==> src/rtl/floo_link_buffer.sv <==
// Elastic link FIFO for one NoC channel: registered output, ready decoupled from out_ready_i.
// Optional per-entry even parity with a sticky error flag when FLOO_LINK_BUFFER_PARITY_EN is defined.
module floo_link_buffer #(
  parameter int unsigned DataWidth = 64,
  parameter int unsigned Depth     = 4,
  parameter int unsigned CntWidth  = 16
) (
  input  logic                         clk_i,
  input  logic                         rst_i,
  input  logic                         in_valid_i,
  output logic                         in_ready_o,
  input  logic [DataWidth-1:0]         in_data_i,
  output logic                         out_valid_o,
  input  logic                         out_ready_i,
  output logic [DataWidth-1:0]         out_data_o,
  output logic [$clog2(Depth+1)-1:0]   usage_o,
  output logic [CntWidth-1:0]          stall_cnt_o,
  output logic [CntWidth-1:0]          xfer_cnt_o,
  input  logic                         clr_cnt_i,
  output logic                         parity_err_o
);
  localparam int unsigned UsageW = $clog2(Depth + 1);
  localparam int unsigned PtrW   = $clog2(Depth);

  typedef logic [PtrW-1:0] ptr_t;

  logic [DataWidth-1:0] mem [Depth];
  ptr_t                 wptr, rptr;
  logic [UsageW-1:0]    cnt;
  logic [CntWidth-1:0]  stall_cnt, xfer_cnt;
  logic                 push, pop;

  // Explicit wrap so non-power-of-two depths work.
  function automatic ptr_t ptr_inc(input ptr_t p);
    return (p == ptr_t'(Depth - 1)) ? '0 : p + ptr_t'(1);
  endfunction

  assign in_ready_o  = (cnt != UsageW'(Depth)) & ~rst_i;
  assign out_valid_o = (cnt != '0);
  assign out_data_o  = mem[rptr];
  assign usage_o     = cnt;
  assign stall_cnt_o = stall_cnt;
  assign xfer_cnt_o  = xfer_cnt;

  assign push = in_valid_i & in_ready_o;
  assign pop  = out_valid_o & out_ready_i;

  always_ff @(posedge clk_i) begin
    if (rst_i) begin
      wptr <= '0;
      rptr <= '0;
      cnt  <= '0;
    end else begin
      if (push) wptr <= ptr_inc(wptr);
      if (pop)  rptr <= ptr_inc(rptr);
      case ({push, pop})
        2'b10:   cnt <= cnt + UsageW'(1);
        2'b01:   cnt <= cnt - UsageW'(1);
        default: cnt <= cnt;
      endcase
    end
  end

  // Storage is not reset; only the pointers define which entries are live.
  always_ff @(posedge clk_i) begin
    if (push) mem[wptr] <= in_data_i;
  end

  always_ff @(posedge clk_i) begin
    if (rst_i || clr_cnt_i) begin
      stall_cnt <= '0;
      xfer_cnt  <= '0;
    end else begin
      if (out_valid_o && !out_ready_i && (stall_cnt != '1))
        stall_cnt <= stall_cnt + CntWidth'(1);
      if (pop)
        xfer_cnt <= xfer_cnt + CntWidth'(1);
    end
  end

`ifdef FLOO_LINK_BUFFER_PARITY_EN
  logic par [Depth];
  logic par_err;

  always_ff @(posedge clk_i) begin
    if (push) par[wptr] <= ^in_data_i;
  end

  // Sticky until reset; the flit itself is forwarded untouched.
  always_ff @(posedge clk_i) begin
    if (rst_i)
      par_err <= 1'b0;
    else if (pop && ((^mem[rptr]) != par[rptr]))
      par_err <= 1'b1;
  end

  assign parity_err_o = par_err;
`else
  assign parity_err_o = 1'b0;
`endif

endmodule

==> config.mk <==
export PLATFORM = asap7
export DESIGN_NAME = floo_link_buffer
export DESIGN_NICKNAME = d
export VERILOG_FILES = /design/src/rtl/floo_link_buffer.sv
export SDC_FILE = /design/constraint.sdc
export NUM_CORES = 1
export LEC_CHECK = 0
export BUFFER_PORTS_ARGS = -buffer_cell BUFx4_ASAP7_75t_R
export CORE_ASPECT_RATIO = 0.8
export CORE_UTILIZATION = 51
export CORNER = TC
export CTS_CLUSTER_SIZE = 40
export DETAILED_ROUTE_END_ITERATION = 6
export PLACE_DENSITY_LB_ADDON = 0.1
export REMOVE_ABC_BUFFERS = 1
export SLEW_MARGIN = 5
export SYNTH_ARGS = -nofsm -noshare
export SYNTH_HDL_FRONTEND = slang
export SYNTH_SLANG_ARGS = --single-unit
==> constraint.sdc <==
# times in ps, capacitances in fF
create_clock -name clk_i -period 260 [get_ports clk_i]
set_clock_uncertainty 5 [all_clocks]
set_input_delay 13 -clock clk_i [delete_from_list [all_inputs] [get_ports clk_i]]
set_output_delay 13 -clock clk_i [all_outputs]
set_load 5 [all_outputs]
## Word level (Yosys, flattened, before mapping)

Memory sizes are Yosys's and may differ from the RTL's. A register that Yosys moved wholly into a read port is not among the register bits.
Cells that the tools add are included.

| storage, ports and cells | value |
|---|---|
| input bits | 69 |
| register bits after elaboration | 39 |
| memory bits (writable) | 256 |
| word-level logic and storage cells | 35 |
| memories kept | 1 |

| cells by class | value |
|---|---|
| add/subtract/negate cells | 6 |
| reduce and logical (&&, ||, !) cells | 6 |
| bitwise operators | 4 |
| equal/unequal tests | 6 |
| muxes and demuxes | 7 |

Memory list:

| memory | words | width | rd ports | clocked after Yosys merged registers in | wr ports | line | source |
|---|---|---|---|---|---|---|---|
| mem | 4 | 64 | 1 | 1 | 1 | 27 | `logic [DataWidth-1:0] mem [Depth];` |

Operators by type and width:

| kind | count |
|---|---|
| 16-bit by 1-bit adder with 16-bit output (second input constant) | 2 |
| 16-bit inequality test (second input constant) | 1 |
| 2-bit 2-to-1 mux | 4 |
| 2-bit == test (second input constant) | 3 |
| 3-bit case mux with 2 select lines | 1 |
| 2-bit by 1-bit adder with 2-bit output (second input constant) | 2 |
| 3-bit by 1-bit adder with 3-bit output (second input constant) | 1 |
| 1-bit bitwise AND | 3 |
| 3-bit inequality test (second input constant) | 1 |
| 3-bit nonzero test | 1 |
| 3-bit by 1-bit subtractor with 3-bit output (second input constant) | 1 |
| 2-bit by 1-bit == test with 1-bit output (second input constant) | 1 |
| 1-bit logical AND | 2 |
| 1-bit 2-to-1 mux | 2 |
| 2-bit nonzero test | 1 |
| 1-bit logical NOT | 1 |
| 1-bit logical OR | 1 |
| 1-bit inverter | 1 |

## Longest topological paths before layout

Gate-level depths: netlist of the first run.

| logic depth | value |
|---|---|
| depth after elaboration | 5 |
| depth in mapped cells | 7 |
| depth with buffers taken out | 5 |

## Least setup slack after synthesis of the first run

OpenSTA, ideal clock, no wires.

| path | value |
|---|---|
| kind | flip-flop to flip-flop |
| from | reg cnt[2], in the netlist usage_o[2] |
| to | mem mem[0][56] |
| data arrival time | 252.9 ps |
| cell stages (with the launch flop) | 8 |
| path slack | -18.0 ps |
| period minus slack after synthesis | 278.0 ps |
| buffers on the path | 2 |
| path through | DFFHQNx1 > INVx2 > AO31x2 > INVx3 > BUFx4f > BUFx2 > AND5x1 > AO21x1 |

| on the way | value |
|---|---|
| word-level cells in the longest chain between the ends | 5 |

Ends and longest elaborated chain:

| item | line | source |
|---|---|---|
| start, declared | 29 | `logic [UsageW-1:0] cnt;` |
| start signal, assigned | 57 | `2'b10: cnt <= cnt + UsageW'(1);` |
| start signal, assigned | 58 | `2'b01: cnt <= cnt - UsageW'(1);` |
| start signal, assigned | 59 | `default: cnt <= cnt;` |
| 3-bit inequality test | 38 | `assign in_ready_o = (cnt != UsageW'(Depth)) & ~rst_i;` |
| 1-bit bitwise AND | 38 |  |
| 1-bit bitwise AND | 45 | `assign push = in_valid_i & in_ready_o;` |
| 1-bit 2-to-1 mux | 66 | `if (push) mem[wptr] <= in_data_i;` |
| 1-bit 2-to-1 mux (implied by the code) | 66 |  |
| end, declared | 27 |  |

No other way between the ends.

==> flow_summary.ini, run 1 <==
[status]
status = complete, but fails checks
violations = negative setup slack

[route]
post-route-drc-count = 0
drt_pass1_iterations = 4
wire_per_inst_um = 2.54
vias_per_cell = 8.23
vias = 17946
routed_wl_um = 5530
ant_nets = 0
drt_iter0_markers = 535

[placed_design]
io_buffers = 169
place_hpwl_um = 2980
dp_cells = 1978
placed_area_um2 = 232
routabilityCongestion = 0.555

[timing]
fin_tns_setup_ps = -10208
min_period_over_period = 1.34
maxSlewViolCount = 0
hold_viol = 0
hold_ws_ps = 4.82
slew_headroom = 0.411
rsz0062_at_grt = true
finalSetupViolations = 340
tightest_slew_ps = 188
fin_crit_ps = 347
setup_slack_ps = -87.4
fmax_mhz = 2880

[worst_setup_path]
crit_chain = BUFx12f -> BUFx12f -> OA211x2 -> AO21x1 -> BUFx6f
arrival_ps = 329
critPathCaptureType = output pin
rrSetupSlack_ps = -36
reg2reg_depth = 9
timing.rr.end = mem[3][2]
critical_path.slowest_cell = DFFHQNx3
regToRegStartpoint = usage_o[2]
critPathMaxStageDelay_ps = 81
crit_top_cell = BUFx12f
path_buf_inv = 3
cpLargestDelayFamily = flip-flops
startpoint_type = flip-flop
cp_max_fo = 36
crit_type = flip-flop to output pin
critical_path_required_ps = 242

[clock_tree]
clock_latency_ps = 86
clkSinkCount = 297
cts_buffers = 17
clk_pin_slew_ps = 23
cts-root-buf = BUFx8
clockBufferDepth = 3
htreeDepth = 1
tritoncts = built

[pwr]
p_sw_mw = 1.13
p_clk_frac = 0.238
p_sw_frac = 0.287
comb_power_share = 0.281
leakage_nw = 261
p_seq_frac = 0.481
ir_worst_vdd_mv = 5.51
powerDensity_nw_per_um2 = 15200
p_int_mw = 2.82

[layout]
finalNonFillerCells = 2181
antenna_cells = 0
multi_input_area_um2 = 102
fin_area_um2 = 261
synthToLayoutAreaGrowth_pct = 20.8
fillers = 2231
seq_area_um2 = 86.7
fin_nets = 2108
final_layout_size_suffix_gt1_frac = 0.317

[synthesis]
synth_top_flop_cell = DFFHQNx1
yosysUniqueCellTypes = 36
synth.top_cell.area_share = 0.402
synth_area_leaders = DFFHQNx1, AO21x1, AND5x1
netlist_area_um2 = 216
ys_top_cells_by_count = AO21x1, DFFHQNx1, INVx1
synthArstFlopShare = 0
syn_area_per_cell_um2 = 0.120
synth.most_common_cell = AO21x1
syn_inst = 1790
ys_warn_count = 1
synth_seq_area_share = 0.402
synth_area_leader_cell = DFFHQNx1
ys_ff_latch = 297

[grt]
grt_start_max_net_pins = 120
grt-ovfl-total = 0
grt_pass1_vias = 15956
grt_pass1_wl_um = 8260
grtUsageTotal = 0.123

[floorplan]
rows = 67
ios = 171
coreArea_um2 = 415
dieArea_um2 = 510
die_x_um = 25.0
dieHeight_um = 20.4
initial_core_util = 0.520

[min_path]
hp-class = primary input to flip-flop
hold_depth = 5
hold_end = mem[0][13]
worstHoldStart = in_data_i[13]

[job]
drv_cap = 0
power by group through the flow:
stage | registers, mW | clock network (mW) | logic [mW]
4_1_cts | 1.90 | 0.948 | 1.04
3_3_place_gp | 1.95 | 0 | 0.971
6_report | 1.90 | 0.943 | 1.11
2_1_floorplan | 1.96 | 0 | 0.694
5_1_grt | 1.91 | 0.985 | 1.16
3_5_place_dp | 1.95 | 0 | 0.975
layout make-up:
cell class / instances / share of cell area
clock inverter: 2 / 0.000727
tap: 134 / 0.0150
clock buffer: 25 / 0.0228
inverter: 299 / 0.0510
sequential: 297 / 0.333
tie: 1 / 0.000168
multi-input combinational: 994 / 0.391
timing repair buffer: 429 / 0.187
logic make-up (layout without fill, tap and decap cells):
group,count (synthesis),in the layout,share of synthesized area
compound gates,498,498,0.222
buf+inv,498,755,0.132
xor+xnor,3,3,0.00223
simple gates,493,493,0.242
other cells,1,1,0.000203
flops,297,297,0.402
registers in the layout, summed over array words and instances (netlist names), named ones only:
register and count:
stall_cnt_o 16, wptr 2, rptr 2, usage_o 3, mem 256, xfer_cnt_o 16
metrics by stage:
| stage | utilization | setup slack (ps) | total power [mW] |
|---|---|---|---|
| final | 0.628 | -87.4 | 3.96 |
| after global routing | 0.628 | -95.6 | 4.06 |
| after CTS | 0.609 | -86.3 | 3.89 |
| after detailed placement | 0.559 | -7.65 | 2.92 |
| after global placement | 0.559 | -3.17 | 2.92 |
| after floorplan | - | -887 | 2.66 |
worst reg2reg max path, stage delays in order (launching register included):
cell and delay [ps]:
DFFHQNx1 56, BUFx3 22, INVx2 8, AO31x2 23, INVx4 15, BUFx12f 20
AND4x2 57, BUFx6f 31, BUFx12f 19, OA21x2 24
worst max-delay path by stage:
stage | to | cells past startpoint | start
4_1_cts | out_data_o[58] | 6 | flip-flop
3_3_place_gp | xfer_cnt_o[14] | 6 | usage_o[2]
5_1_grt | out_data_o[47] | 6 | flip-flop
2_1_floorplan | mem[1][0] | 3 | wptr[1]
3_5_place_dp | xfer_cnt_o[14] | 6 | usage_o[2]
6_report | out_data_o[25] | 5 | flip-flop
metal layers:
metal,wire (um),vias up,track usage
M1,-,6842,-
M2,2130,9632,0.310
M3,2590,1298,0.243
M4,647,172,0.0279
M5,160,2,0.0204
M6,0,0,0
M7,0,-,0
what timing repair did:
action                                  CTS  global route
hold buffers                            138             0
endpoints found under the setup margin  205           345
gates resized for setup                  55           163
pin swaps                                20            17
setup buffers                             8            10
endpoints found under the hold margin   282             0
cloned                                    5            15
layout by cell type, fill, tap and decap left out, types with 5 or more instances in the layout:
cell type	synthesis	routed
AND5x2	0	5
BUFx16f	0	18
NOR3x1	10	10
BUFx6f	4	86
NAND2x1	72	70
BUFx8	0	5
OR5x1	71	71
OA211x2	68	68
OR3x1	15	15
OA21x2	78	78
AND5x1	195	190
BUFx12f	0	25
BUFx4	0	107
INVx2	2	5
NOR2x1	72	71
BUFx3	15	55
AND3x1	22	22
BUFx2	177	145
OR4x1	13	12
DFFHQNx1	297	293
AND2x2	5	5
AO21x1	331	330
AND4x1	7	6
INVx1	295	291
AOI21x1	8	8
BUFx10	1	8
OAI21x1	5	5
Power figures use the tool's default switching activity.
==> run 2: changes to the inputs <==
--- a/config.mk
+++ b/config.mk
@@ -6,7 +6,9 @@
 export NUM_CORES = 1
 export LEC_CHECK = 0
 export BUFFER_PORTS_ARGS = -buffer_cell BUFx4_ASAP7_75t_R
+export CAP_MARGIN = 20
 export CORE_ASPECT_RATIO = 0.8
+export CORE_MARGIN = 1.2
 export CORE_UTILIZATION = 51
 export CORNER = TC
 export CTS_CLUSTER_SIZE = 40
==> constraint.sdc (replaced) <==
# times in ps, capacitances in fF
create_clock -name clk_i -period 385 [get_ports clk_i]
set_clock_uncertainty 5 [all_clocks]
set_input_delay 19.25 -clock clk_i [delete_from_list [all_inputs] [get_ports clk_i]]
set_output_delay 19.25 -clock clk_i [all_outputs]
set_load 5 [all_outputs]
==> run 2 against run 1 <==
The run ends with max-slew violations, negative setup slack unresolved. Flip-flop and latch count is the same. Via count shrank 2.0%. Global-route usage shrank 0.56 points. Clock power shrank 25%. Non-clock buffer count shrank 54. Sequential share of layout area grew 1.9 points. Design area shrank 5.3%. Setup slack gained 53 ps.
==> flow_summary.ini, run 2 (same netlist as run 1, synthesis figures left out) <==
[status]
status = complete, but fails checks
violations = max-slew violations, negative setup slack

[timing]
finalSetupViolations = 65
tightest_slew_ps = 402
fmax_mhz = 2380
fin_crit_ps = 420
rsz0062_at_grt = false
hold_ws_ps = 3.50
maxSlewViolCount = 76
slew_headroom = -0.255
hold_viol = 0
setup_slack_ps = -34.7
min_period_over_period = 1.09

[route]
routed_wl_um = 5340
drt_pass1_iterations = 4
post-route-drc-count = 0
vias_per_cell = 8.26
wire_per_inst_um = 2.51
drt_iter0_markers = 369
ant_nets = 0
vias = 17591

[layout]
regMostFlops = mem
final_layout_size_suffix_gt1_frac = 0.294
mostFrequentLayoutCell = AO21x1
final_cell_mix = AO21x1, DFFHQNx1, INVx1
finalNonFillerCells = 2129
antenna_cells = 0
fin_nets = 2054
utilization = 0.594
synthToLayoutAreaGrowth_pct = 14.4
largest_reg_flops = 256

[worst_setup_path]
crit_start = wptr[0]
regToRegStartpoint = wptr[0]
arrival_ps = 494
critical_path_required_ps = 459
startpoint_type = flip-flop
crit_type = flip-flop to flip-flop
critPathCaptureType = flip-flop
cp_max_fo = 194

[grt]
grt_start_max_net_pins = 195
grt_pass1_vias = 15730
grt_pass1_wl_um = 8270
grt-ovfl-total = 0
grtUsageTotal = 0.118

[clock_tree]
clkSinkCount = 297
clk_pin_slew_ps = 17
clock_latency_ps = 86
cts-root-buf = BUFx8
htreeDepth = 1
tritoncts = built
clockBufferDepth = 3
cts_buffers = 17

[floorplan]
dieArea_um2 = 528
rows = 67
ios = 171
dieHeight_um = 20.8
die_x_um = 25.4
initial_core_util = 0.520
coreArea_um2 = 415

[placed_design]
io_buffers = 169
place_hpwl_um = 2790
routabilityCongestion = 0.545
dp_cells = 1928

[min_path]
worstHoldStart = in_data_i[28]
hp-class = primary input to flip-flop

[pwr]
leakage_nw = 227
ir_worst_vdd_mv = 4.63
powerDensity_nw_per_um2 = 10800
p_total_mw = 2.67

[job]
drv_cap = 0
[run 2: changes by cell type in the layout (fill, tap and decap cells not counted), moves of 2 or more]
cell,before,now
BUFx4,107,169
BUFx8,5,3
BUFx2,145,169
INVx4,3,1
BUFx12f,25,0
NAND2x1,70,72
INVx3,1,3
NAND2x2,2,0
BUFx16f,18,15
BUFx3,55,16
AND5x1,190,195
AND5x2,5,0
BUFx6f,86,17
BUFx24,1,3
[run 2: final cells by class]
cell class                      count  area, um^2
Fill cell                        2205         168
Multi-Input combinational cell    994         101
Sequential cell                   297        86.7
Timing Repair Buffer              375        35.0
Inverter                          299        13.3
Clock buffer                       28        7.06
Tap cell                          134        3.91
Clock inverter                      1      0.0729
Tie cell                            1      0.0437
[run 2: metrics by stage]
stage	setup WS (ps)	cell area, um^2	setup TNS (ps)
2_1_floorplan	-762	200	-231588
3_3_place_gp	59.8	226	0
3_5_place_dp	57.3	226	0
4_1_cts	0.970	246	0
5_1_grt	1.40	247	0
6_report	-34.7	247	-1592
[run 2: what timing repair did]
action	in CTS	in global routing
hold buffers	163	4
gates resized for setup	0	3
endpoints found under the setup margin	52	37
setup buffers	1	2
cloned	1	0
endpoints found under the hold margin	272	4
[run 2: metal layers]
layer | part of all wire | vias up | routed length [um] | GRT usage
M1 | - | 6736 | - | -
M2 | 0.40 | 9574 | 2140 | 0.293
M3 | 0.47 | 1133 | 2500 | 0.233
M4 | 0.10 | 148 | 533 | 0.0238
M5 | 0.030 | 0 | 160 | 0.0213
M6 | 0 | 0 | 0 | 0
M7 | 0 | - | 0 | 0
[run 2: report_power, final]
part,internal [mW],total (mW),switching (mW)
Combinational,0.342,0.685,0.343
Sequential,1.19,1.28,0.0885
Clock,0.383,0.705,0.322
[run 2: critical path: stages, from the launching register on]
cell and delay [ps]:
DFFHQNx3 74, BUFx10 42, OR4x1 89, BUFx6f 44, AO21x1 36
[run 2: worst paths after layout]
| path | slack [ps] | endpoint | cells after the start |
|---|---|---|---|
| max | -35 | mem[1][5] | 4 |
| min | 4 | mem[3][28] | 4 |
| max reg2reg | -35 | mem[1][5] | 4 |
| min reg2reg | 50 | mem[2][59] | 1 |
==> run 3: changes to the inputs <==
--- a/config.mk
+++ b/config.mk
@@ -15,6 +15,7 @@
 export DETAILED_ROUTE_END_ITERATION = 6
 export PLACE_DENSITY_LB_ADDON = 0.1
 export REMOVE_ABC_BUFFERS = 1
+export SETUP_SLACK_MARGIN = 10.0
 export SLEW_MARGIN = 5
 export SYNTH_ARGS = -nofsm -noshare
 export SYNTH_HDL_FRONTEND = slang
==> run 3 against run 2 <==
The flow now finishes without violations. Design area is essentially flat. Count of clock-buffer cells in the layout is the same. Largest cell class unchanged. Final cell count is essentially flat. Die area is the same.
==> flow_summary.ini, run 3 (same netlist as run 1, synthesis figures left out) <==
[timing]
min_period_over_period = 0.968
maxSlewViolCount = 0
finalSetupViolations = 0
slew_headroom = 0.284
fin_crit_ps = 373
fmax_mhz = 2680
tightest_slew_ps = 229
hold_viol = 0
hold_ws_ps = 3.40
rsz0062_at_grt = true
fin_tns_setup_ps = 0

[clock_tree]
clk_pin_slew_ps = 17
htreeDepth = 1
tritoncts = built
clock_latency_ps = 88
cts_buffers = 17
clockBufferDepth = 3
clkSinkCount = 297
cts-root-buf = BUFx8

[worst_setup_path]
cpLargestDelayFamily = buffers and inverters
crit_chain = BUFx6f -> BUFx6f -> OA211x2 -> AO21x1 -> BUFx4
startpoint_type = flip-flop
arrival_ps = 348
path_buf_inv = 3
critical_path.slowest_cell = DFFHQNx3
crit_type = flip-flop to output pin
critPathMaxStageDelay_ps = 71
cp_max_fo = 41
crit_top_cell = BUFx6f
critPathCaptureType = output pin
critical_path_required_ps = 361

[route]
post-route-drc-count = 0
vias_per_cell = 8.31
wire_per_inst_um = 2.51
drt-m2-wl_um = 2120
wl_m4_um = 546
drt_pass1_iterations = 4
ant_nets = 0
drt_iter0_markers = 395
vias = 17699
dr_wl_m3_um = 2510
routed_wl_um = 5340

[layout]
fin_area_um2 = 247
finalNonFillerCells = 2130
synthToLayoutAreaGrowth_pct = 14.4
multi_input_area_um2 = 101
seq_area_um2 = 86.7
regMostFlops = mem
fillers = 2205
mostFrequentLayoutCell = AO21x1
largest_reg_flops = 256
antenna_cells = 0
fin_nets = 2055
final_cell_mix = AO21x1, DFFHQNx1, INVx1
final_layout_size_suffix_gt1_frac = 0.294

[grt]
grt-ovfl-total = 0
grt_pass1_vias = 15749
grt_pass1_wl_um = 8280
grtUsageTotal = 0.118
grt_start_max_net_pins = 195

[floorplan]
dieArea_um2 = 528
ios = 171
dieHeight_um = 20.8
rows = 67
die_x_um = 25.4
initial_core_util = 0.520
coreArea_um2 = 415

[pwr]
p_sw_frac = 0.282
comb_power_share = 0.257
leakage_nw = 228
p_seq_frac = 0.479
powerDensity_nw_per_um2 = 10800
ir_worst_vdd_mv = 4.91
p_clk_frac = 0.264
p_sw_uw = 755
p_int_mw = 1.92

[placed_design]
io_buffers = 169
place_hpwl_um = 2790
placed_area_um2 = 226
dp_cells = 1928
routabilityCongestion = 0.545

[min_path]
hp-class = primary input to flip-flop

[job]
drv_cap = 0

[status]
status = finished, final reports clean
## run 3: worst paths after layout
kind / end / depth (start not counted) / start / slack [ps]
setup / recovery: out_data_o[40] / 5 / flip-flop / 12
hold / removal: mem[3][28] / 4 / in_data_i[28] / 3
setup reg to reg: mem[1][5] / 4 / wptr[0] / 42
hold reg to reg: mem[2][59] / 1 / mem[2][59] / 50
## run 3: layout make-up
| type | instances | share of cell area |
|---|---|---|
| Multi-Input combinational cell | 994 | 0.408 |
| Sequential cell | 297 | 0.351 |
| Timing Repair Buffer | 376 | 0.142 |
| Inverter | 299 | 0.0538 |
| Clock buffer | 28 | 0.0286 |
| Tap cell | 134 | 0.0158 |
| Clock inverter | 1 | 0.000295 |
| Tie cell | 1 | 0.000177 |
## run 3: metal layers
layer / share of wire / global-route usage
M2: 0.40 / 0.294
M3: 0.47 / 0.233
M4: 0.10 / 0.0238
M5: 0.030 / 0.0213
M6: 0 / 0
M7: 0 / 0
## run 3: stage by stage
stage | util | setup slack (ps) | total power, mW
global placement | 0.545 | 59.8 | 1.96
detailed placement | 0.545 | 57.3 | 1.96
finish | 0.594 | 12.4 | 2.67
CTS | 0.593 | 13.0 | 2.68
global route | 0.594 | 3.81 | 2.74
floorplan | - | -762 | 1.80
## run 3: what timing repair did
| item | in CTS | in global routing |
|---|---|---|
| gates resized for setup | 2 | 3 |
| cloned | 1 | 0 |
| hold buffers | 163 | 4 |
| setup buffers | 4 | 0 |
| setup endpoints to repair | 59 | 18 |
| endpoints found under the hold margin | 272 | 4 |
## run 3: power groups by stage
stage          combinational (mW)  clock, mW  sequential [mW]
2_1_floorplan               0.469          0             1.33
3_3_place_gp                0.646          0             1.32
5_1_grt                     0.720      0.732             1.29
6_report                    0.686      0.706             1.28
3_5_place_dp                0.648          0             1.32
4_1_cts                     0.684      0.708             1.28
## run 3: worst min-delay path: stages
cell and delay (ps):
BUFx2 13, BUFx4 22, OR5x1 19, OA21x2 17
